The PDK used here is IHP SG13G2 with a modified .lib file: the timing, capacitance and power values were changed, while the .lef, .gds and wire RC files are unchanged. All results below are for the modified .lib, and differ from what the original PDK gives.

===== src/rtl/column_mac_sequencer.sv =====
`default_nettype none
// ============================================================================
// Module   : column_mac_sequencer
// Purpose  : Issues `len` read strobes into a column buffer, multiplies each
//            returned word by the weight sampled at issue time and accumulates
//            the products into a partial sum. The sum is offered downstream
//            over a valid/ready handshake.
// Ports    : clk, reset (sync, active-high)
//            start, len            - job launch, honoured only when idle
//            w_data                - weight for the word issued this cycle
//            rd_req_p/rd_data_pflag- read strobe / advance flag (identical)
//            rd_data_p             - buffer data, RD_LAT cycles after flag
//            busy                  - high whenever not idle
//            psum/psum_valid/psum_ready - result handshake
// Options  : COLUMN_MAC_SAT_EN - saturating accumulation (default: wrap)
// Revision : 1.0 - initial release
// ============================================================================
module column_mac_sequencer #(
  parameter int DATA_WIDTH = 8,
  parameter int ADDR_WIDTH = 6,
  parameter int ACC_WIDTH  = 24,
  parameter int RD_LAT     = 2
) (
  input  logic                  clk,
  input  logic                  reset,
  input  logic                  start,
  input  logic [ADDR_WIDTH:0]   len,
  input  logic [DATA_WIDTH-1:0] w_data,
  output logic                  rd_req_p,
  output logic                  rd_data_pflag,
  input  logic [DATA_WIDTH-1:0] rd_data_p,
  output logic                  busy,
  output logic [ACC_WIDTH-1:0]  psum,
  output logic                  psum_valid,
  input  logic                  psum_ready
);

  localparam int CNT_W = ADDR_WIDTH + 1;
  localparam logic [CNT_W-1:0] CNT_ONE = CNT_W'(1);

  typedef enum logic [1:0] {
    ST_IDLE  = 2'd0,
    ST_ISSUE = 2'd1,
    ST_DRAIN = 2'd2,
    ST_OUT   = 2'd3
  } state_t;

  state_t                             state_q, state_d;
  logic [CNT_W-1:0]                   len_q, len_d;
  logic [CNT_W-1:0]                   issue_cnt_q, issue_cnt_d;
  logic [CNT_W-1:0]                   cons_cnt_q, cons_cnt_d;
  logic [ACC_WIDTH-1:0]               acc_q, acc_d;
  // Weight/valid pipe: entry 0 is written on issue, entry RD_LAT-1 lines up
  // with the buffer data returned for that issue.
  logic [RD_LAT-1:0]                  pv_q, pv_d;
  logic [RD_LAT-1:0][DATA_WIDTH-1:0]  pw_q, pw_d;

  logic                               issuing;
  logic                               consume;
  logic signed [2*DATA_WIDTH-1:0]     prod;
  logic signed [ACC_WIDTH-1:0]        prod_ext;
  logic [ACC_WIDTH-1:0]               add_res;

  assign issuing  = (state_q == ST_ISSUE);
  assign consume  = pv_q[RD_LAT-1];
  assign prod     = $signed(rd_data_p) * $signed(pw_q[RD_LAT-1]);
  assign prod_ext = ACC_WIDTH'(prod);

`ifdef COLUMN_MAC_SAT_EN
  // One guard bit detects signed overflow of the add; clamp to the rail
  // indicated by the true (guard) sign.
  logic [ACC_WIDTH:0] sum_wide;
  assign sum_wide = {acc_q[ACC_WIDTH-1], acc_q} + {prod_ext[ACC_WIDTH-1], prod_ext};
  always_comb begin
    add_res = sum_wide[ACC_WIDTH-1:0];
    if (sum_wide[ACC_WIDTH] != sum_wide[ACC_WIDTH-1]) begin
      add_res = sum_wide[ACC_WIDTH] ? {1'b1, {(ACC_WIDTH-1){1'b0}}}
                                    : {1'b0, {(ACC_WIDTH-1){1'b1}}};
    end
  end
`else
  assign add_res = acc_q + prod_ext;
`endif

  always_comb begin
    state_d     = state_q;
    len_d       = len_q;
    issue_cnt_d = issue_cnt_q;
    cons_cnt_d  = cons_cnt_q;
    acc_d       = acc_q;

    pv_d[0] = issuing;
    pw_d[0] = issuing ? w_data : '0;
    for (int i = 1; i < RD_LAT; i++) begin
      pv_d[i] = pv_q[i-1];
      pw_d[i] = pw_q[i-1];
    end

    if (consume) begin
      acc_d      = add_res;
      cons_cnt_d = cons_cnt_q + CNT_ONE;
    end

    case (state_q)
      ST_IDLE: begin
        acc_d = '0;
        if (start && (len != '0)) begin
          len_d       = len;
          issue_cnt_d = '0;
          cons_cnt_d  = '0;
          state_d     = ST_ISSUE;
        end
      end
      ST_ISSUE: begin
        issue_cnt_d = issue_cnt_q + CNT_ONE;
        if ((issue_cnt_q + CNT_ONE) == len_q) begin
          state_d = ST_DRAIN;
        end
      end
      ST_DRAIN: begin
        // The last word always lands here because RD_LAT >= 1.
        if (consume && ((cons_cnt_q + CNT_ONE) == len_q)) begin
          state_d = ST_OUT;
        end
      end
      ST_OUT: begin
        if (psum_ready) begin
          acc_d   = '0;
          state_d = ST_IDLE;
        end
      end
      default: state_d = ST_IDLE;
    endcase
  end

  always_ff @(posedge clk) begin
    if (reset) begin
      state_q     <= ST_IDLE;
      len_q       <= '0;
      issue_cnt_q <= '0;
      cons_cnt_q  <= '0;
      acc_q       <= '0;
      pv_q        <= '0;
      pw_q        <= '0;
    end else begin
      state_q     <= state_d;
      len_q       <= len_d;
      issue_cnt_q <= issue_cnt_d;
      cons_cnt_q  <= cons_cnt_d;
      acc_q       <= acc_d;
      pv_q        <= pv_d;
      pw_q        <= pw_d;
    end
  end

  assign rd_req_p      = issuing;
  assign rd_data_pflag = issuing;
  assign busy          = (state_q != ST_IDLE);
  assign psum_valid    = (state_q == ST_OUT);
  assign psum          = acc_q;

endmodule
`default_nettype wire


===== config.mk =====
export PLATFORM = ihp-sg13g2
export DESIGN_NAME = column_mac_sequencer
export DESIGN_NICKNAME = d
export VERILOG_FILES = /design/src/rtl/column_mac_sequencer.sv
export SDC_FILE = /design/constraint.sdc
export NUM_CORES = 1
export LEC_CHECK = 0
export ABC_AREA = 1
export BUFFER_PORTS_ARGS = -buffer_cell sg13g2_buf_4
export CORE_AREA = 20 20 139 259
export CTS_CLUSTER_SIZE = 8
export DETAILED_ROUTE_END_ITERATION = 8
export DIE_AREA = 0 0 159 279
export LIB_FILES = /design/modified/sg13g2_stdcell_typ_1p20V_25C.lib
export PLACE_DENSITY = 0.69
export SKIP_LAST_GASP = 1
export SLEW_MARGIN = 15
export SYNTH_ARGS = -nofsm -noshare
export SYNTH_HDL_FRONTEND = slang
export SYNTH_SLANG_ARGS = --single-unit

===== constraint.sdc =====
create_clock -name clk -period 7 [get_ports clk]
set_input_delay 1.05 -clock clk [delete_from_list [all_inputs] [get_ports clk]]
set_output_delay 1.05 -clock clk [all_outputs]
set_load 0.02 [all_outputs]

===== ihp-sg13g2_excerpts/config.mk =====
# Some lines of ihp-sg13g2/config.mk
# The design's config.mk overrides what is set with ?=.
export DONT_USE_CELLS += \
sg13g2_lgcp_1 \
sg13g2_sighold \
sg13g2_slgcp_1 \
sg13g2_dfrbp_2
export IO_PLACER_V ?= Metal2
export IO_PLACER_H ?= Metal3
export CORE_MARGIN ?= 17.5
export PLACE_DENSITY ?= 0.65
export MIN_ROUTING_LAYER    ?= Metal2
export MAX_ROUTING_LAYER    ?= Metal5

===== ihp-sg13g2_excerpts/tech.lef =====
# Some lines of ihp-sg13g2/lef/sg13g2_tech.lef
LAYER Metal1
  TYPE ROUTING ;
  DIRECTION HORIZONTAL ;
  PITCH 0.42 ;
  WIDTH 0.16 ;
END Metal1
LAYER Metal2
  TYPE ROUTING ;
  DIRECTION VERTICAL ;
  PITCH 0.48 ;
  WIDTH 0.20 ;
END Metal2
LAYER Metal3
  TYPE ROUTING ;
  DIRECTION HORIZONTAL ;
  PITCH 0.42 ;
  WIDTH 0.20 ;
END Metal3
LAYER Metal4
  TYPE ROUTING ;
  DIRECTION VERTICAL ;
  PITCH 0.48 ;
  WIDTH 0.20 ;
END Metal4
LAYER Metal5
  TYPE ROUTING ;
  DIRECTION HORIZONTAL ;
  PITCH 0.42 ;
  WIDTH 0.20 ;
END Metal5
# Some lines of ihp-sg13g2/lef/sg13g2_stdcell.lef
SITE CoreSite
  CLASS CORE ;
  SIZE 0.48 BY 3.78 ;
END CoreSite

===== ihp-sg13g2_excerpts/setRC.tcl =====
# Some lines of ihp-sg13g2/setRC.tcl
# kohm/um and pF/um, for estimates until the routed wires are extracted.
set_layer_rc -layer Metal2 -resistance 2.53519E-03 -capacitance 1.69121E-04
set_layer_rc -layer Metal3 -resistance 1.54329E-03 -capacitance 1.82832E-04
set_layer_rc -layer Metal4 -resistance 6.31424E-04 -capacitance 1.66454E-04
set_layer_rc -layer Metal5 -resistance 6.84051E-04 -capacitance 8.57431E-05
set_wire_rc -signal -resistance 2.07259E-03 -capacitance 1.73072E-04
set_wire_rc -clock -resistance 2.48603E-03 -capacitance 1.44812E-04

===== ihp-sg13g2_excerpts/modified/cells.lib =====
/* modified .lib (not the original values) */
/* An excerpt, not the whole library; the values are the modified ones that the flow read. It holds,
   for a selection of cell families, the type with the most total area after synthesis of the first
   run. Some cells of the worst setup path after synthesis of the first run are included. Delay
   tables are given for some arcs of that path, cut to the rows and columns near its slews and
   loads. Further tables are examples, with their first few index points only. Everything else is
   left out. */
/* /design/modified/sg13g2_stdcell_typ_1p20V_25C.lib (modified) */
library (sg13g2_stdcell_typ_1p20V_25C) {
  delay_model : table_lookup;
  capacitive_load_unit (1,pf);
  leakage_power_unit : "1pW";
  time_unit : "1ns";
  voltage_unit : "1V";
  nom_voltage : 1.2;
  power_lut_template (POWER_7x7ds1) {
    variable_1 : input_transition_time;
    variable_2 : total_output_net_capacitance;
  }
  lu_table_template (TIMING_DELAY_7x7ds1) {
    variable_1 : input_net_transition;
    variable_2 : total_output_net_capacitance;
  }
  power_lut_template (passive_POWER_7x1ds1) {
    variable_1 : input_transition_time;
  }
  cell (sg13g2_a21oi_1) {
    area : 9.072;
    cell_leakage_power : 146.531;
    pin (Y) {
      direction : "output";
      function : "!((A1*A2)+B1)";
      max_capacitance : 0.3;
      timing () {
        related_pin : "A1";
        timing_sense : negative_unate;
        timing_type : combinational;
        cell_rise (TIMING_DELAY_7x7ds1) {
          index_1 ("0.0186, 0.0966");
          index_2 ("0.001, 0.0234");
          values ( \
            "0.0619215, 0.235888", \
            "0.0958951, 0.278734" \
          );
        }
      }
    }
    pin (A1) {
      direction : "input";
      capacitance : 0.00385782;
    }
    pin (A2) {
      direction : "input";
      capacitance : 0.00390335;
    }
    pin (B1) {
      direction : "input";
      capacitance : 0.00368421;
    }
  }
  cell (sg13g2_and2_1) {
    area : 9.072;
    cell_leakage_power : 203.663;
    pin (X) {
      direction : "output";
      function : "(A*B)";
      max_capacitance : 0.3;
    }
    pin (A) {
      direction : "input";
      capacitance : 0.0030765;
    }
    pin (B) {
      direction : "input";
      capacitance : 0.00306871;
    }
  }
  cell (sg13g2_and3_1) {
    area : 12.7008;
    pin (X) {
      direction : "output";
      function : "(A*B*C)";
      max_capacitance : 0.3;
      timing () {
        related_pin : "A";
        timing_sense : positive_unate;
        timing_type : combinational;
        cell_rise (TIMING_DELAY_7x7ds1) {
          index_1 ("0.0186, 0.0966");
          index_2 ("0.001, 0.0234");
          values ( \
            "0.0943954, 0.173783", \
            "0.127785, 0.207709" \
          );
        }
      }
    }
    pin (A) {
      direction : "input";
      capacitance : 0.00306822;
    }
    pin (B) {
      direction : "input";
      capacitance : 0.00304244;
    }
    pin (C) {
      direction : "input";
      capacitance : 0.0030522;
    }
  }
  cell (sg13g2_buf_8) {
    area : 23.5872;
    cell_leakage_power : 921.278;
    pin (X) {
      direction : "output";
      function : "A";
      max_capacitance : 2.4;
      timing () {
        related_pin : "A";
        timing_sense : positive_unate;
        timing_type : combinational;
        cell_rise (TIMING_DELAY_7x7ds1) {
          index_1 ("0.0186, 0.0966");
          index_2 ("0.001, 0.1872, 0.312");
          values ( \
            "0.0966558, 0.22267, 0.29856", \
            "0.162064, 0.290112, 0.365744" \
          );
        }
      }
    }
    pin (A) {
      direction : "input";
      capacitance : 0.0115638;
    }
  }
  cell (sg13g2_dfrbpq_1) {
    area : 48.9888;
    cell_leakage_power : 454.359;
    pin (Q) {
      direction : "output";
      function : "IQ";
      max_capacitance : 0.3;
      timing () {
        related_pin : "CLK";
        timing_sense : non_unate;
        timing_type : rising_edge;
        cell_rise (TIMING_DELAY_7x7ds1) {
          index_1 ("0.0186, 0.0966");
          index_2 ("0.001, 0.0234, 0.039");
          values ( \
            "0.176633, 0.250358, 0.299305", \
            "0.219088, 0.293463, 0.342541" \
          );
        }
      }
    }
    pin (CLK) {
      direction : "input";
      capacitance : 0.00393295;
      internal_power () {
        rise_power (passive_POWER_7x1ds1) {
          index_1 ("0.0186, 0.0966");
          values ( \
            "0.0110468, 0.0106605" \
          );
        }
      }
    }
    pin (D) {
      direction : "input";
      capacitance : 0.00201586;
    }
    pin (RESET_B) {
      direction : "input";
      capacitance : 0.00722306;
    }
    ff (IQ,IQN) {
      clear : "RESET_B'";
      clocked_on : "CLK";
      next_state : "D";
    }
  }
  cell (sg13g2_inv_1) {
    area : 5.4432;
    cell_leakage_power : 99.5451;
    pin (Y) {
      direction : "output";
      function : "!(A)";
      max_capacitance : 0.3;
      timing () {
        related_pin : "A";
        timing_sense : negative_unate;
        timing_type : combinational;
        cell_fall (TIMING_DELAY_7x7ds1) {
          index_1 ("0.3294, 0.6408");
          index_2 ("0.001, 0.0234");
          values ( \
            "0.106187, 0.336714", \
            "0.13706, 0.461633" \
          );
        }
      }
    }
    pin (A) {
      direction : "input";
      capacitance : 0.00295347;
    }
  }
  cell (sg13g2_nand2_1) {
    area : 7.2576;
    cell_leakage_power : 128.368;
    pin (Y) {
      direction : "output";
      function : "!(A*B)";
      max_capacitance : 0.3;
      internal_power () {
        related_pin : "B";
        rise_power (POWER_7x7ds1) {
          index_1 ("0.0186, 0.0966");
          index_2 ("0.001, 0.0234, 0.039");
          values ( \
            "0.00184142, 0.0019807, 0.0019574", \
            "0.00169741, 0.0018522, 0.0018571" \
          );
        }
      }
    }
    pin (A) {
      direction : "input";
      capacitance : 0.00305909;
    }
    pin (B) {
      direction : "input";
      capacitance : 0.00315681;
    }
  }
  cell (sg13g2_nand2_2) {
    area : 10.8864;
    pin (Y) {
      direction : "output";
      function : "!(A*B)";
      max_capacitance : 0.6;
      timing () {
        related_pin : "A";
        timing_sense : negative_unate;
        timing_type : combinational;
        cell_rise (TIMING_DELAY_7x7ds1) {
          index_1 ("0.0186, 0.0966, 0.174");
          index_2 ("0.001, 0.0468");
          values ( \
            "0.0290316, 0.123104", \
            "0.0553401, 0.18368", \
            "0.0680518, 0.231407" \
          );
        }
      }
    }
    pin (A) {
      direction : "input";
      capacitance : 0.00592712;
    }
    pin (B) {
      direction : "input";
      capacitance : 0.00605592;
    }
  }
  cell (sg13g2_nor2_1) {
    area : 7.2576;
    cell_leakage_power : 108.63;
    pin (Y) {
      direction : "output";
      function : "!(A+B)";
      max_capacitance : 0.3;
    }
    pin (A) {
      direction : "input";
      capacitance : 0.00364882;
    }
    pin (B) {
      direction : "input";
      capacitance : 0.00350287;
    }
  }
  cell (sg13g2_nor2_2) {
    area : 10.8864;
    pin (Y) {
      direction : "output";
      function : "!(A+B)";
      max_capacitance : 0.3;
      timing () {
        related_pin : "A";
        timing_sense : negative_unate;
        timing_type : combinational;
        cell_rise (TIMING_DELAY_7x7ds1) {
          index_1 ("0.0186, 0.0966, 0.174");
          index_2 ("0.001, 0.0234");
          values ( \
            "0.0614556, 0.165677", \
            "0.0978558, 0.213561", \
            "0.116361, 0.250739" \
          );
        }
      }
    }
    pin (A) {
      direction : "input";
      capacitance : 0.00696398;
    }
    pin (B) {
      direction : "input";
      capacitance : 0.00672518;
    }
  }
  cell (sg13g2_o21ai_1) {
    area : 9.072;
    cell_leakage_power : 131.706;
    pin (Y) {
      direction : "output";
      function : "!((A1+A2)*B1)";
      max_capacitance : 0.3;
      timing () {
        related_pin : "A2";
        timing_sense : negative_unate;
        timing_type : combinational;
        cell_rise (TIMING_DELAY_7x7ds1) {
          index_1 ("0.0186, 0.0966");
          index_2 ("0.001, 0.0234, 0.039");
          values ( \
            "0.0812925, 0.300746, 0.449993", \
            "0.122177, 0.350269, 0.500005" \
          );
        }
      }
    }
    pin (A1) {
      direction : "input";
      capacitance : 0.00472017;
    }
    pin (A2) {
      direction : "input";
      capacitance : 0.00467684;
    }
    pin (B1) {
      direction : "input";
      capacitance : 0.00449348;
    }
  }
  cell (sg13g2_or2_1) {
    area : 9.072;
    cell_leakage_power : 113.746;
    pin (X) {
      direction : "output";
      function : "(A+B)";
      max_capacitance : 0.3;
      timing () {
        related_pin : "A";
        timing_sense : positive_unate;
        timing_type : combinational;
        cell_rise (TIMING_DELAY_7x7ds1) {
          index_1 ("0.0186, 0.0966");
          index_2 ("0.001, 0.0234, 0.039");
          values ( \
            "0.0653854, 0.141916, 0.192298", \
            "0.108495, 0.185632, 0.236076" \
          );
        }
      }
    }
    pin (A) {
      direction : "input";
      capacitance : 0.00318469;
    }
    pin (B) {
      direction : "input";
      capacitance : 0.00296328;
    }
  }
  cell (sg13g2_tiehi) {
    area : 7.2576;
    cell_leakage_power : 81.8732;
    pin (L_HI) {
      direction : "output";
      function : "1";
    }
  }
  cell (sg13g2_xnor2_1) {
    area : 14.5152;
    cell_leakage_power : 175.29;
    pin (Y) {
      direction : "output";
      function : "!(A^B)";
      max_capacitance : 0.3;
      timing () {
        related_pin : "B";
        timing_sense : non_unate;
        timing_type : combinational;
        cell_rise (TIMING_DELAY_7x7ds1) {
          index_1 ("0.0966, 0.174, 0.3294");
          index_2 ("0.001, 0.0234, 0.039");
          values ( \
            "0.109387, 0.313523, 0.444477", \
            "0.135121, 0.363221, 0.49558", \
            "0.169952, 0.450222, 0.594799" \
          );
        }
      }
      internal_power () {
        related_pin : "B";
        rise_power (POWER_7x7ds1) {
          index_1 ("0.0186, 0.0966, 0.174");
          index_2 ("0.001, 0.0234");
          values ( \
            "0.0123297, 0.0122785", \
            "0.0118071, 0.0120514", \
            "0.0118157, 0.012073" \
          );
        }
      }
    }
    pin (A) {
      direction : "input";
      capacitance : 0.00876999;
    }
    pin (B) {
      direction : "input";
      capacitance : 0.00793776;
    }
  }
}

The following results are with the modified .lib, not the original.
== Yosys cells after proc, flatten, opt, wreduce, memory -nomap -nowiden ==
Index checks and enable logic that the tools add are counted.
Word-level totals
  word-level logic and storage cells: 45
  bits of input ports: 27
  register bits after elaboration: 65
  output and inout port bits: 28
Cells by class
  multiply operators: 1
  bitwise gates (word level): 1
  add/subtract/negate cells: 3
  eq/ne operators: 9
  reductions and logical operators: 10
  multiplexer cells: 13
Operators with widths (count)
  2-to-1 mux 24 bit: 2
  one-hot mux 24 bit (2 select lines): 1
  2-to-1 mux 7 bit: 4
  adder 24 bit: 1
  multiplier 8 x 8 -> 16 bit: 1
  adder 7 x 1 -> 7 bit (second input constant): 2
  == test 7 bit: 2
  one-hot mux 7 bit (2 select lines): 1
  2-to-1 mux 2 bit: 4
  one-hot mux 2 bit (4 select lines): 1
  nonzero test 7 bit: 1
  == test 2 bit (second input constant): 2
  != test 2 x 1 -> 1 bit (second input constant): 2
  != test 2 bit (second input constant): 2
  AND reduction 2 bit: 2
  AND reduction 4 bit: 1
  nonzero test 2 bit: 2
  == test 2 x 1 -> 1 bit (second input constant): 1
  logical AND 1 bit: 2
  zero test 2 bit: 1
  OR reduction 2 bit: 1
  NOT 1 bit: 1

== Depth between registers and ports, before layout ==
Gate-level depths: netlist of the first run.
  depth after elaboration: 5
  gate-level depth with buffers: 48
  mapped depth without buffers: 46

== Worst setup path after synthesis of the first run ==
Ideal clock, no wire load.
  path kind: input-to-reg
  start point: input rd_data_p[7]
  end point: register acc_q[23] (netlist: psum[23])
  data required time: 6.863 ns
  slack: 1.055 ns
  library setup time: 0.137 ns
  stages: 31
  path buffers: 1
  arrival time: 5.808 ns
  cells stage by stage: inv_4 -> nor2_2 -> inv_2 -> o21ai_1 -> xnor2_1 -> inv_1 -> xnor2_1 -> xnor2_1 -> xor2_1 -> xnor2_1 -> xor2_1 -> xnor2_1 -> nand2_2 -> nand2_2 -> nand2_2 -> nand2_2 -> buf_8 -> nand2_1 -> nand2_2 -> nor2_2 -> nand3_1 -> nand2_2 -> nand2_2 -> nand2_2 -> nand3_1 -> nand2_2 -> nand3_1 -> nand2_2 -> nand2_1 -> nand2_1 -> and3_1
Between the ends
  longest elaborated chain between the ends: 5
Ends and longest elaborated chain
  start, declared: line 31  | input logic [DATA_WIDTH-1:0] rd_data_p,
  multiplier 8 x 8 -> 16 bit *: line 66  | assign prod = $signed(rd_data_p) * $signed(pw_q[RD_LAT-1]);
  adder 24 bit *: line 82  | assign add_res = acc_q + prod_ext;
  2-to-1 mux 24 bit *: line 99  | if (consume) begin
  2-to-1 mux 24 bit: line 127  | if (psum_ready) begin
  one-hot mux 24 bit (2 select lines) *: line 104  | case (state_q)
  end signal, assigned: line 142  | acc_q <= '0;
  end signal, assigned: line 150  | acc_q <= acc_d;
  end, declared: line 52  | logic [ACC_WIDTH-1:0] acc_q, acc_d;
Mark *: on every way between the ends. The rest lies on a longest branch, timed or not.
A chain may end at the register's enable or synchronous reset.

== Worst setup path after layout of the first run ==
  start point: register pw_q[12] (netlist bit)
  end point: register acc_q[23] (netlist: psum[23])
Between the ends
  longest elaborated chain between the ends: 5
Ends and longest elaborated chain
  start, declared: line 56  | logic [RD_LAT-1:0][DATA_WIDTH-1:0] pw_q, pw_d;
  start signal, assigned: line 152  | pw_q <= pw_d;
  multiplier 8 x 8 -> 16 bit *: line 66
  adder 24 bit *: line 82
  2-to-1 mux 24 bit *: line 99
  2-to-1 mux 24 bit: line 127
  one-hot mux 24 bit (2 select lines) *: line 104
Marks and branches as above.

== Cells and area after synthesis of the first run, for the excerpt's cell types ==
Cells by type
  dfrbpq_1: count 65, area 3184.3 um^2
  nand2_1: count 185, area 1342.7 um^2
  xnor2_1: count 70, area 1016.1 um^2
  a21oi_1: count 88, area 798.3 um^2
  nand2_2: count 72, area 783.8 um^2
  inv_1: count 110, area 598.8 um^2
  nor2_1: count 81, area 587.9 um^2
  o21ai_1: count 47, area 426.4 um^2
  and2_1: count 43, area 390.1 um^2
  nor2_2: count 16, area 174.2 um^2
  buf_8: count 7, area 165.1 um^2
  or2_1: count 13, area 117.9 um^2
  and3_1: count 5, area 63.5 um^2
  tiehi: count 1, area 7.3 um^2
  other types (20): count 271, area 2728.8 um^2
  all cells: count 1074, area 12385.0 um^2

== Slew, load and delay along the worst setup path after synthesis of the first run ==
Ideal clock, no wire load.
Start of the path
  path kind: input-to-reg
  input arrival: 1.0500 ns
Arcs
  inv_4: arc A -> Y, transitions rise -> fall, slew at the input 0.0000 ns, output load 0.0241 pF, arc delay 0.0409 ns, arrival at the output 1.0909 ns
  nor2_2: arc A -> Y, transitions fall -> rise, slew at the input 0.0353 ns, output load 0.0100 pF, arc delay 0.1120 ns, arrival at the output 1.2029 ns
  inv_2: arc A -> Y, transitions rise -> fall, slew at the input 0.0966 ns, output load 0.0108 pF, arc delay 0.0864 ns, arrival at the output 1.2893 ns
  o21ai_1: arc A2 -> Y, transitions fall -> rise, slew at the input 0.0596 ns, output load 0.0080 pF, arc delay 0.1725 ns, arrival at the output 1.4618 ns
  xnor2_1: arc B -> Y, transitions rise -> rise, slew at the input 0.1647 ns, output load 0.0362 pF, arc delay 0.4653 ns, arrival at the output 1.9272 ns
  inv_1: arc A -> Y, transitions rise -> fall, slew at the input 0.4885 ns, output load 0.0174 pF, arc delay 0.3264 ns, arrival at the output 2.2535 ns
  xnor2_1: arc A -> Y, transitions fall -> rise, slew at the input 0.2450 ns, output load 0.0107 pF, arc delay 0.2590 ns, arrival at the output 2.5126 ns
  xnor2_1: arc B -> Y, transitions rise -> rise, slew at the input 0.2130 ns, output load 0.0120 pF, arc delay 0.2619 ns, arrival at the output 2.7744 ns
  xor2_1: arc B -> X, transitions rise -> rise, slew at the input 0.2235 ns, output load 0.0113 pF, arc delay 0.2866 ns, arrival at the output 3.0611 ns
  xnor2_1: arc B -> Y, transitions rise -> rise, slew at the input 0.2587 ns, output load 0.0112 pF, arc delay 0.2714 ns, arrival at the output 3.3324 ns
  xor2_1: arc B -> X, transitions rise -> rise, slew at the input 0.2274 ns, output load 0.0113 pF, arc delay 0.2878 ns, arrival at the output 3.6202 ns
  xnor2_1: arc B -> Y, transitions rise -> fall, slew at the input 0.2324 ns, output load 0.0117 pF, arc delay 0.2243 ns, arrival at the output 3.8446 ns
  [7 not listed]
  nor2_2: arc A -> Y, transitions fall -> rise, slew at the input 0.0730 ns, output load 0.0031 pF, arc delay 0.0973 ns, arrival at the output 4.6850 ns
  nand3_1: arc A -> Y, transitions rise -> fall, slew at the input 0.0694 ns, output load 0.0058 pF, arc delay 0.1299 ns, arrival at the output 4.8149 ns
  nand2_2: arc A -> Y, transitions fall -> rise, slew at the input 0.1134 ns, output load 0.0191 pF, arc delay 0.1118 ns, arrival at the output 4.9267 ns
  nand2_2: arc A -> Y, transitions rise -> fall, slew at the input 0.0918 ns, output load 0.0088 pF, arc delay 0.0964 ns, arrival at the output 5.0232 ns
  nand2_2: arc A -> Y, transitions fall -> rise, slew at the input 0.0726 ns, output load 0.0111 pF, arc delay 0.0731 ns, arrival at the output 5.0963 ns
  nand3_1: arc A -> Y, transitions rise -> fall, slew at the input 0.0770 ns, output load 0.0088 pF, arc delay 0.1615 ns, arrival at the output 5.2578 ns
  nand2_2: arc A -> Y, transitions fall -> rise, slew at the input 0.1471 ns, output load 0.0112 pF, arc delay 0.0974 ns, arrival at the output 5.3552 ns
  nand3_1: arc A -> Y, transitions rise -> fall, slew at the input 0.0791 ns, output load 0.0058 pF, arc delay 0.1349 ns, arrival at the output 5.4901 ns
  nand2_2: arc A -> Y, transitions fall -> rise, slew at the input 0.1226 ns, output load 0.0062 pF, arc delay 0.0755 ns, arrival at the output 5.5656 ns
  nand2_1: arc A -> Y, transitions rise -> fall, slew at the input 0.0664 ns, output load 0.0030 pF, arc delay 0.0761 ns, arrival at the output 5.6416 ns
  nand2_1: arc A -> Y, transitions fall -> rise, slew at the input 0.0551 ns, output load 0.0031 pF, arc delay 0.0559 ns, arrival at the output 5.6975 ns
  and3_1: arc A -> X, transitions rise -> rise, slew at the input 0.0485 ns, output load 0.0020 pF, arc delay 0.1108 ns, arrival at the output 5.8083 ns
At the end point
  arrival time: 5.8083 ns
  data required time: 6.8628 ns
  slack: 1.0545 ns

The following results are with the modified .lib, not the original.
==> results of run 1 <==
## cells in the final DEF, fill, tap and decap left out, types with 5 or more instances in the layout
cell / count
nand2_1: 185
nand3_1: 112
inv_1: 110
a21oi_1: 88
nor2_1: 81
nand2_2: 72
xnor2_1: 70
dfrbpq_1: 65
tiehi: 65
buf_4: 54
o21ai_1: 47
and2_1: 43
nand2b_1: 34
xor2_1: 27
nor2b_1: 25
buf_1: 22
buf_8: 17
nor2_2: 16
nor3_1: 14
or2_1: 13
inv_2: 12
buf_16: 8
nand3b_1: 6
inv_4: 6
and3_1: 5
## kinds of logic (layout without fill, tap and decap cells)
logic type	count (synthesis)	count (layout)	synth area share
xor gates and xnor gates	97	97	0.1137
DFF	65	65	0.2571
AOI/OAI and AO/OA	142	142	0.1064
and+or+nand+nor	616	616	0.4313
other	1	65	0.0005860
buffers and inverters	153	230	0.09098
## how the worst max path moves through the flow
stage / end / start
floorplan: psum[23] / rd_data_p[7]
global placement: psum[23] / rd_data_p[0]
detailed placement: psum[23] / rd_data_p[2]
CTS: psum[23] / pw_q[12]
global route: psum[23] / pw_q[12]
finish: psum[23] / pw_q[12]
## where the power goes
part	internal [W]	switching, W
clock	0.000410	0.000174
combinational	0.000174	0.000259
sequential	0.000549	0.0000259
## metrics by stage
step           cells    util  instance area [µm²]  total power (W)
6_report        1215  0.5107                14190         0.001594
5_1_grt         1215  0.5107                14190         0.001669
4_1_cts         1215  0.5107                14190         0.001602
3_5_place_dp    1189  0.4829                13420         0.001016
3_3_place_gp    1189  0.4829                13420         0.001011
2_1_floorplan   1138       -                12850        0.0009266
## sequential cells by signal (all words and copies together) (netlist names)
name	flops
cons_cnt_q	7
issue_cnt_q	7
len_q	7
psum	24
pv_q	2
pw_d	8
pw_q	8
state_q	2
## critical path: cells and delay by family, from the launching register on
family | cells | cell delay [ps]
AO/OA/AOI/OAI | 1 | 140
flip-flops | 1 | 250
buffers and inverters | 1 | 430
XOR/XNOR | 2 | 690
AND/OR/NAND/NOR | 37 | 4500
## routing by layer
metal	GRT usage	routed length, µm	up-vias
Metal1	-	-	3665
Metal2	0.2144	13490	2857
Metal3	0.08922	8180	206
Metal4	0.0005172	1568	0
Metal5	0	0	-
## cell type report
type | count | area [µm²]
inverters | 128 | 751.2
multi-input cells | 855 | 8067
clock buffers | 26 | 772.9
fillers | 1768 | 13600
flip-flops and latches | 65 | 3184
tie cells | 65 | 471.7
repair buffers | 76 | 943.5
==> results.txt, run 1 <==
- Number of gates given a new drive strength after cts: 0
* Proportion of layout cells with a drive suffix above 1: 0.1605
* Weighted congestion at the end of routability-driven global placement: 0.5100
* Yosys top cell by area: dfrbpq_1
* Chip Height: ~280 µm
- In this run the critical register-to-register path is launched from pw_q[12].
- Setup violations remaining at the end of the flow were counted as 0.
- Buffers inserted during clock tree synthesis total 25.
- In this run the remaining antenna-violating nets after routing total 0.
- Number of diodes: 0
* Status: finished, final reports clean
- Setup repair after global routing left no endpoint under its margin.
* Clk sinks: 65
* Class of the tightest hold or removal check: flop to flop
- Cell area after synthesis: 12390 µm²
- Peak Freq: approximately 160 MHz
- Counting every instance in the synthesized netlist gives 1074.
* Vias in the first global route: 6290
- By startpoint and endpoint, the worst setup path is classified as flop to flop.
- The area growth from synthesis to layout is 14.58%.
- The first global-routing pass estimated between 30000 and 40000 µm of wire.
- In this run the worst path has a maximum fanout of 8.
- During placement, the flow inserted port buffers numbering 54.
* Pins over their fanout limit: 0
* Worst Reg-to-Reg Cells: around 40
- Setup slack on the worst reg-to-reg path comes out at approximately 840 ps.
* First-pass iteration count of the detailed router: 4
- Share of synthesized area occupied by flip-flops and latches: 0.2571
* Main flop type after synthesis: dfrbpq_1
- The worst setup path is launched from a flop.
* Worst path setup slack after routing: ~840 ps
- Setup total negative slack: 0 ps
- In this run the tightest slew margin relative to its limit is 0.7429.
- TritonCTS built the clock tree.
* Total Routed Length: between 20000 and 25000 µm
* Share of the cycle needed by the critical path after routing: 0.8798
* VDD IR max: 1519 µV
- # IOs: 55
- Counting distinct cell types in the post-synthesis netlist gives 34.
* Max-slew violation count: 0
- Clock root buffer: buf_8
* Die Span X: approximately 160 µm
- The tightest hold path in the finished design has a slack of a little under 300 ps.
* Starting Density: 0.4457
- The hold violation total from the final report is 0.
- At the worst endpoint, the required time is roughly 7500 ps.
- Dividing the detail-routed via count by the number of cells gives ~5.5.
- Clock transition at the registers of the reported paths: 50 ps
- The share of synthesized area in the top cell type comes to 0.2571.
- R2R Path End: psum[23]
- Most frequent cell on the critical path: nand2_2
- Final critical-path required period: 6159 ps
- List of most frequent post-synthesis cells: nand2_1 (185), nand3_1 (112), inv_1 (110), a21oi_1 (88), nor2_1 (81)
- For this run, the number of Yosys warnings is 1.
- Lkg Pwr: 1243 nW
- Buffers inserted during post-CTS setup optimization: 0
- The floorplan has 62 rows.
- Among all stages on the critical path, the largest delay is contributed by buf_1.
* Dominant cells by area after synthesis: dfrbpq_1 (26%), nand2_1 (11%), xnor2_1 (8.2%), nand3_1 (8.2%), a21oi_1 (6.4%)
* Total number of H-tree levels: 4
* Layout net count: ~1200
- Entering global routing, the biggest net connects 9 pins.
- Count of unresolved DRC violations after routing: 0
* Residual overflow from global routing: 0
- Pwr dens: approximately 110 nW/µm²
- Between clock sinks in the finished design, the worst skew comes to approximately 6.5 ps.
- Along the worst hold path, the cell count comes to 1.
* Critical hold path startpoint: pw_d[8]
- Worst Max-Slew Pin Slew: 644.5 ps
- For this floorplan the total number of well-tap instances is 0.
- The number of antenna violations at the first check in global routing came to 0.
* Number of max-capacitance violations reported: 0
- In this run, synthesis produced a sequential element count of between 60 and 70.
- Endpoint of the worst hold path: pw_q[8]
- The die covers 44360 µm².
- Clk Latency, worst-skew pair: around 600 ps
- Yosys instantiated no cell more often than nand2_1.
- The final route contains 6728 vias.
- Post-detailed-route wirelength per cell: between 15 and 20 µm
- For this block, the initial DRC count from the detailed router was about 330.
- Total of hold buffers inserted after clock tree synthesis: 0
- STA classifies the critical path endpoint as a flop.
- OpenSTA, run right after detailed placement, puts the worst setup slack at 381.2 ps.
- CTS Buffer Depth: 3
- The region available for standard cell placement spans 27790 µm².
- Maximum single-stage delay on the critical path: about 430 ps
* Endpoint arrival time on the critical path: roughly 6600 ps
- After legalization and detailed placement, the total HPWL measured 19450 µm.
* Mean Syn Cell Area: between 10 and 15 µm²
- In the global route stage, overall resource usage came out at 0.07190.
Note: power is estimated with default switching activity, not from simulation.
==> run 2: changes to the inputs <==
--- a/config.mk
+++ b/config.mk
@@ -7,12 +7,12 @@
 export LEC_CHECK = 0
 export ABC_AREA = 1
 export BUFFER_PORTS_ARGS = -buffer_cell sg13g2_buf_4
-export CORE_AREA = 20 20 139 259
+export CORE_AREA = 20 20 128 237
 export CTS_CLUSTER_SIZE = 8
 export DETAILED_ROUTE_END_ITERATION = 8
-export DIE_AREA = 0 0 159 279
+export DIE_AREA = 0 0 148 257
 export LIB_FILES = /design/modified/sg13g2_stdcell_typ_1p20V_25C.lib
-export PLACE_DENSITY = 0.69
+export PLACE_DENSITY = 0.8
 export SKIP_LAST_GASP = 1
 export SLEW_MARGIN = 15
 export SYNTH_ARGS = -nofsm -noshare
The following results are with the modified .lib, not the original.
==> results.txt, run 2 (same netlist as run 1, synthesis figures left out) <==
- The run finished, with violations left.
- The final reports fail on fanout limit.
- By instance count, the cell type seen most on the critical path is nand2_2.
* Worst Max-Slew Pin Slew: 624.8 ps (-19.73 ps)
* Residual overflow from global routing: 0 (unchanged)
- Lkg Pwr: 819.6 nW (-34%)
- Setup total negative slack: 0 ps (unchanged)
- The final count of pins violating max slew was 0 (unchanged).
- Post-detailed-route wirelength per cell: 18.99 µm (-0.73%)
* Setup violators final: 0 (unchanged)
* Worst endpoint required time: 7510 ps (+50 ps)
- Instance count on the critical path: 36 (-12%)
* Chip Height: 257 µm (-7.9%)
* Worst path setup slack after routing: 749.0 ps (-92.33 ps)
* Endpoint of the worst hold path: pv_q[1]
- Final critical-path required period: 6251 ps (+92.33 ps)
- The latest clock arrival within the worst-skew pair is 640 ps (+40 ps).
- Proportion of layout cells with a drive suffix above 1: 0.1648 (+0.004260)
- R2R Path Start: pw_q[15]
- Maximum single-stage delay on the critical path: 350 ps (-80 ps)
- Layout overhead on the synthesized area: 15.43%
- The share of total power in sequential cells came to 0.344 (-0.017).
- Pwr dens: 116.3 nW/µm² (+3.6%)
* Clk sinks: 65 (unchanged)
* Setup Skew: 8.771 ps (+2.289 ps)
- The initial detailed-routing violation count was 422 (+28%).
* Clock root buffer: buf_8
- The number of tap cells inserted is 0 (unchanged).
- TritonCTS built the clock tree.
- Post-route total power: 0.001663 W (+4.3%)
- Switching Share: 0.2823 (-0.006140)
- The number of instances resized during post-cts repair was 0 (unchanged).
- The number of nets with antenna violations after detailed routing came to 0 (unchanged).
- Die Span X: 148 µm (-6.9%)
- The average via count per standard cell is 5.577 (+0.72%).
- The worst setup path is captured at a flop.
* Total number of H-tree levels: 4 (unchanged)
* Total Routed Length: 23160 µm (-0.32%)
- Setup Crit Path Kind: input port to flop
- The share of total power in the clock network is 0.393 (+0.026).
- Vias: 6804 (+1.1%)
- Number of max-capacitance violations reported: 0 (unchanged)
* Clock transition at the registers of the reported paths: 70 ps (+20 ps)
- Buffers inserted during post-CTS setup optimization: 0 (unchanged)
- Total net switching power: 0.0004695 W (+2.1%)
* Count of unresolved DRC violations after routing: 0 (unchanged)
- The maximum number of pins on one net before global-route repair is 17 (+8).
* Antenna violations before repair: 0 (unchanged)
- Area of the die: 38040 µm² (-14%)
- The number of max-fanout violations in the final report was 1 (+1).
- The tightest min-delay check is of the flop to flop type.
- Number of placement rows: 56 (-9.7%)
* RSZ-0062 raised after global routing: no
- Core region area: 22760 µm² (-18%)
* Leading cell type in the layout, fill and taps excluded: nand2_1
* Starting Density: 0.5442 (+0.09843)
- The global routing usage summed across all routing layers was 0.08700 (+0.01510).
- Final Hold Violating Endpoints: 0 (unchanged)
- The ratio of final minimum period to clock period came to 0.8930 (+0.01319).
- The antenna diode count was 0 (unchanged).
- Weighted congestion at the end of routability-driven global placement: 0.5111 (+0.22%)
* Fill cell count: 1300 (-26%)
- Finished layout cell area: 14300 µm² (+0.74%)
- First-pass iteration count of the detailed router: 5 (+1)
* Total buffers and inverters traversed by the critical path: 5 (+4)
* Normalized max-slew margin: 0.7508 (+0.007867)
- The layout net count is 1234 (-0.72%).
* Placed wire-length estimate after detailed placement: 19050 µm (-2.0%)
- The internal cell power was 0.001193 W (+5.3%).
* Combinational group share of total power: 0.262 (-0.010)
* Number of flip-flops under the largest register name: 24 (unchanged)
* Top library cells by usage in the layout, fill and taps aside: nand2_1 (185), nand3_1 (112), inv_1 (110), a21oi_1 (88), nor2_1 (81)
* Peak Freq: 160.0 MHz (-1.5%)
* Instance area at placement: 13410 µm² (about the same)
- Cell family with the largest share of critical-path delay: simple AND/OR/NAND/NOR gates
- Critical Path Slowest Stage Cell: xnor2_1
- The number of global-route vias before repair came to 6467 (+2.8%).
* Total of hold buffers inserted after clock tree synthesis: 0 (unchanged)
- Hold Path Cell Cnt: 1 (unchanged)
- The arrival time at the worst endpoint came to 6760 ps (+140 ps).
- Global-route wire length before repair: 38350 µm (+2.0%)
* VDD IR max: 1933 µV (+27%)
* # IOs: 55 (unchanged)
- The worst setup slack before clock tree synthesis came to 234.2 ps (-147.0 ps).
- The largest buffer count on any clock path came to 2 (-1).
* Total clock buffers created by CTS: 17 (-32%)
- The number of port buffers is 54 (unchanged).
- The number of cells on the worst reg-to-reg path was 42 (+2.4%).
- The minimum setup slack among reg-to-reg paths came to 820 ps (-20 ps).
- Maximum fanout along the worst path: 6 (-2)
- Category of the worst setup path launch point: input port
- The endpoint identified for the worst register-to-register timing path is psum[23].
* Critical hold path startpoint: pv_q[0]
==> run 2: cell types whose count changed in the layout (fill, tap and decap cells not counted) <==
| cell | delta |
|---|---|
| buf_1 | -1 |
| buf_16 | +8 |
| buf_2 | +14 |
| buf_8 | -16 |
==> run 2: worst max-delay path by stage <==
stage	start	end	slack, ps
after floorplan	rd_data_p[7]	psum[23]	1050
after global placement	rd_data_p[1]	psum[23]	370
after detailed placement	rd_data_p[2]	psum[23]	230
after CTS	rd_data_p[1]	psum[23]	800
after global routing	rd_data_p[2]	psum[23]	30
final	rd_data_p[1]	psum[23]	750
==> run 2: routing by layer <==
layer / track usage / up-vias / share of wire / wire, µm
Metal2: 0.2585 / 2883 / 0.60 / 13850
Metal1: - / 3671 / - / -
Metal4: 0.004869 / 0 / 0.071 / 1649
Metal5: 0 / - / 0 / 0
Metal3: 0.1043 / 250 / 0.33 / 7664
==> run 2: cell type report <==
class,count,area (µm²),area share
clock buffers,32,885.4,0.06194
inverters,128,751.2,0.05254
multi-input cells,855,8067,0.5643
flip-flops and latches,65,3184,0.2227
tie cells,65,471.7,0.03300
repair buffers,75,936.2,0.06549
==> run 2: per-stage QoR <==
stage / cells / hold slack, ps / util
2_1_floorplan: 1138 / 282.4 / -
3_3_place_gp: 1188 / 283.2 / 0.5892
3_5_place_dp: 1188 / 287.5 / 0.5892
4_1_cts: 1220 / 302.3 / 0.6281
5_1_grt: 1220 / 318.0 / 0.6281
6_report: 1220 / 305.4 / 0.6281
==> run 2: power by group through the flow <==
| stage | clock, W | combinational, W | sequential [W] |
|---|---|---|---|
| 6_report | 0.000654 | 0.000436 | 0.000572 |
| 3_3_place_gp | 0 | 0.000426 | 0.000582 |
| 5_1_grt | 0.000679 | 0.000486 | 0.000575 |
| 2_1_floorplan | 0 | 0.000350 | 0.000576 |
| 3_5_place_dp | 0 | 0.000432 | 0.000583 |
| 4_1_cts | 0.000660 | 0.000437 | 0.000572 |
==> run 3: changes to the inputs <==
--- a/config.mk
+++ b/config.mk
@@ -5,14 +5,13 @@
 export SDC_FILE = /design/constraint.sdc
 export NUM_CORES = 1
 export LEC_CHECK = 0
-export ABC_AREA = 1
 export BUFFER_PORTS_ARGS = -buffer_cell sg13g2_buf_4
-export CORE_AREA = 20 20 128 237
+export CORE_AREA = 20 20 137 256
 export CTS_CLUSTER_SIZE = 8
 export DETAILED_ROUTE_END_ITERATION = 8
-export DIE_AREA = 0 0 148 257
+export DIE_AREA = 0 0 157 276
 export LIB_FILES = /design/modified/sg13g2_stdcell_typ_1p20V_25C.lib
-export PLACE_DENSITY = 0.8
+export PLACE_DENSITY = 0.82
 export SKIP_LAST_GASP = 1
 export SLEW_MARGIN = 15
 export SYNTH_ARGS = -nofsm -noshare
==> constraint.sdc (replaced) <==
create_clock -name clk -period 5.46 [get_ports clk]
set_input_delay 0.819 -clock clk [delete_from_list [all_inputs] [get_ports clk]]
set_output_delay 0.819 -clock clk [all_outputs]
set_load 0.02 [all_outputs]
The following results are with the modified .lib, not the original.
==> results.txt, run 3 <==
- The worst setup path is captured at a flop.
- The sequential cell area came to 3195 µm² (+0.34%).
- Worst endpoint required time: 5980 ps (-1530 ps)
* Cell area after synthesis: 14720 µm² (+19%)
- The peak supply drop was 1966 µV (+1.7%).
- Number of placement rows: 61 (+8.9%)
* Total number of H-tree levels: 4 (unchanged)
- After synthesis, the cell types taking the most area are dfrbpq_1 (22%), xnor2_1 (11%), nand2_1 (6.6%), o21ai_1 (5.2%), a21oi_1 (4.9%).
- Metal2 Wirelength: 22330 µm (+61%)
- The number of synthesized register bits came to 65 (unchanged).
- Count of input and output buffers: 54 (unchanged)
* Vias in the first global route: 9917 (+53%)
- Total buffers and inverters traversed by the critical path: 6 (+1)
- The critical path's largest stage delay was 420 ps (+70 ps).
- Of the available clock period, the critical path in the final layout requires 1.288.
- The post-route DRC violation count is 0 (unchanged).
* Vias: 11370 (+67%)
- The average instance area after synthesis was 12.63 µm² (+9.5%).
* Worst Max-Slew Pin Slew: 770.1 ps (+145.3 ps)
* Core region area: 26890 µm² (+18%)
- The wire length on Metal3 was 13000 µm (+70%).
- Layout net count: 1718 (+39%)
* Starting Density: 0.5472 (+0.003026)
- Number of flip-flops under the largest register name: 24 (unchanged)
- The final reports fail on fanout limit, setup timing.
- Main flop type after synthesis: dfrbpq_1
- TritonCTS clock tree: done
* Peak Freq: between 100 and 150 MHz
- In the layout the commonest cells are buf_1 (392), nand2_1 (125), xnor2_1 (108), nor2_1 (94), o21ai_1 (85).
- Count of unique library cells instantiated by Yosys: 38 (+12%)
- Leading cell type in the layout, fill and taps excluded: buf_1
* Total Routed Length: 46660 µm (+100%)
* Final Hold Violating Endpoints: 0 (unchanged)
- The area of the die came to 43330 µm² (+14%).
- The number of antenna violations at the first check in global routing is 0 (unchanged).
* Number of violations reported at the end of detailed-routing iteration 0: 1290 (+210%)
* Setup Skew: 9.515 ps (+0.7435 ps)
- The worst-case headroom to the max-slew limit was 0.6929 (-0.05795).
- Total Metal4 wirelength after detailed routing: 11200 µm (+580%)
- The largest buffer count on any clock path was 2 (unchanged).
- The final worst-path setup slack is -1571 ps (-2320 ps).
- Clock root buffer: buf_8
- Area of the multi-input gates: 10400 µm² (+29%)
* Utilization after layout: 0.7398 (+0.1117)
- Among all stages on the critical path, the largest delay is contributed by nor4_2.
- The cell area power density was 96.23 nW/µm² (-17%).
* Global-route wire length before repair: 66690 µm (+74%)
- Highest metal layer with signal wires: Metal5
- First-pass iteration count of the detailed router: 5 (unchanged)
- Endpoint arrival time on the critical path: 7550 ps (+790 ps)
- The static leakage is 800.1 nW (-2.4%).
* Weighted congestion at the end of routability-driven global placement: 0.5139 (+0.55%)
- Pins over their fanout limit: 1 (unchanged)
* Class of the tightest hold or removal check: input port to flop
* Hold Worst Slack: 346.5 ps (+41.05 ps)
* Most repeated cell in the gate-level netlist after synthesis: nand2_1
- Yosys warns: 1 (unchanged)
* Share of synthesized area occupied by flip-flops and latches: 0.2164 (-0.04071)
- The number of tap cells inserted was 0 (unchanged).
- Sorting the synthesized cells by how often they occur yields nand2_1 (134), xnor2_1 (108), nor2_1 (97), o21ai_1 (85), a21oi_1 (80).
- The cell that appears most often on the critical path is o21ai_1.
- Total Routing Usage GR: 0.1368 (+0.04978)
- The die width was 157 µm (+6.1%).
- The maximum number of pins on one net before global-route repair is 17 (unchanged).
* DP Cell Count: 1547 (+30%)
- The fill cell instance count of the final layout was 1145 (-12%).
* Cell family with the largest share of critical-path delay: compound AO/OA/AOI/OAI gates
- The sum of overflow across all layers after global routing came to 0 (unchanged).
- The count of endpoints failing setup in the final report came to 15 (+15).
- Via density: 6.673 (+20%)
- Clk Latency, worst-skew pair: 670 ps (+30 ps)
* Post-detailed-route wirelength per cell: 27.38 µm (+44%)
* Clk sinks: 65 (unchanged)
- Chip Height: 276 µm (+7.4%)
* Number of diodes: 0 (unchanged)
* Maximum fanout along the worst path: 8 (+2)
- Layout overhead on the synthesized area: 35.20%
- The clock input transition at the sequential cells of the worst setup and hold paths was 70 ps (about the same).
- Placed wire-length estimate after detailed placement: 27190 µm (+43%)
* Total clock buffers created by CTS: 17 (unchanged)
* Final critical-path required period: 7031 ps
- Antenna-violating nets left: 0 (unchanged)
- The max-capacitance violation count came to 0 (unchanged).
- The run finished, with violations left.
* Final instance count without filler cells: 1704 (+40%)
- Share of Yosys cell area claimed by the top area cell type: 0.2164 (-0.04071)
- The worst setup path is of the flop to flop kind.
- Mapped Cells: 1165 (+8.5%)
- The share of layout cells above drive strength 1 came to 0.1332 (-0.03154).
- Total of hold buffers inserted after clock tree synthesis: 0 (unchanged)
* Yosys top cell by area: dfrbpq_1
- The worst setup path is launched from a flop.
- # IOs: 55 (unchanged)
- The worst setup slack before clock tree synthesis is -1661 ps (-1895 ps).
* Max-slew violation count: 0 (unchanged)
- RSZ-0062 raised after global routing: yes
[run 3: where the power goes]
group / internal, W / switching [W]
Sequential: 0.000652 / 0.0000128
Clock: 0.000610 / 0.000254
Combinational: 0.000178 / 0.000207
[run 3: final cells by class]
type                       instances  area share
tie                               65     0.02371
clock buffer                      32     0.04450
multi-input combinational        984      0.5227
sequential                        65      0.1606
timing repair buffer             519      0.2376
inverter                          39     0.01085
[run 3: logic make-up (layout without fill, tap and decap cells)]
family,Yosys count,in the layout,share of synthesized area
and+or+nand+nor,536,536,0.3219
AOI/OAI and AO/OA,266,266,0.1877
xor gates and xnor gates,158,158,0.1559
buffers and inverters,115,590,0.08804
DFF,65,65,0.2164
muxes,24,24,0.02959
other,1,65,0.0004932
[run 3: worst reg2reg max path: cells and delay by family, from the launching register on]
family                 cells  stage delay [ps]
AND/OR/NAND/NOR            5             1230
flip-flops                 1              270
buffers and inverters      6             1430
AO/OA/AOI/OAI             12             2480
XOR/XNOR                   4             1130
multiplexers               1              340
[run 3: per-stage QoR]
stage / instance area [µm²] / power, W / setup TNS (ps)
after floorplan: 15270 / 0.0009125 / -9074
after global placement: 17570 / 0.0009892 / -16850
after detailed placement: 17570 / 0.0009978 / -19160
after CTS: 19740 / 0.001879 / -8667
after global routing: 19900 / 0.001971 / -25040
final: 19900 / 0.001915 / -19680
[run 3: what timing repair did]
item,CTS,global route
gates resized for setup,54,26
hold endpoints to repair,0,0
setup endpoints to repair,13,17
setup buffers,123,38
pin swaps,55,45
[run 3: per-layer routing]
layer,vias up,track usage
Metal3,1285,0.1305
Metal2,4988,0.3820
Metal5,-,0
Metal1,5047,-
Metal4,50,0.06817
[run 3: path summary, 6_finish.rpt]
kind                                 from  cells after the start  endpoint  slack, ps
worst min-delay path            w_data[7]                      2  pw_d[15]        350
worst max register to register   pw_q[10]                     28  psum[20]      -1570
worst min register to register   pw_d[15]                      1  pw_q[15]        360
worst max-delay path             pw_q[10]                     28  psum[20]      -1570
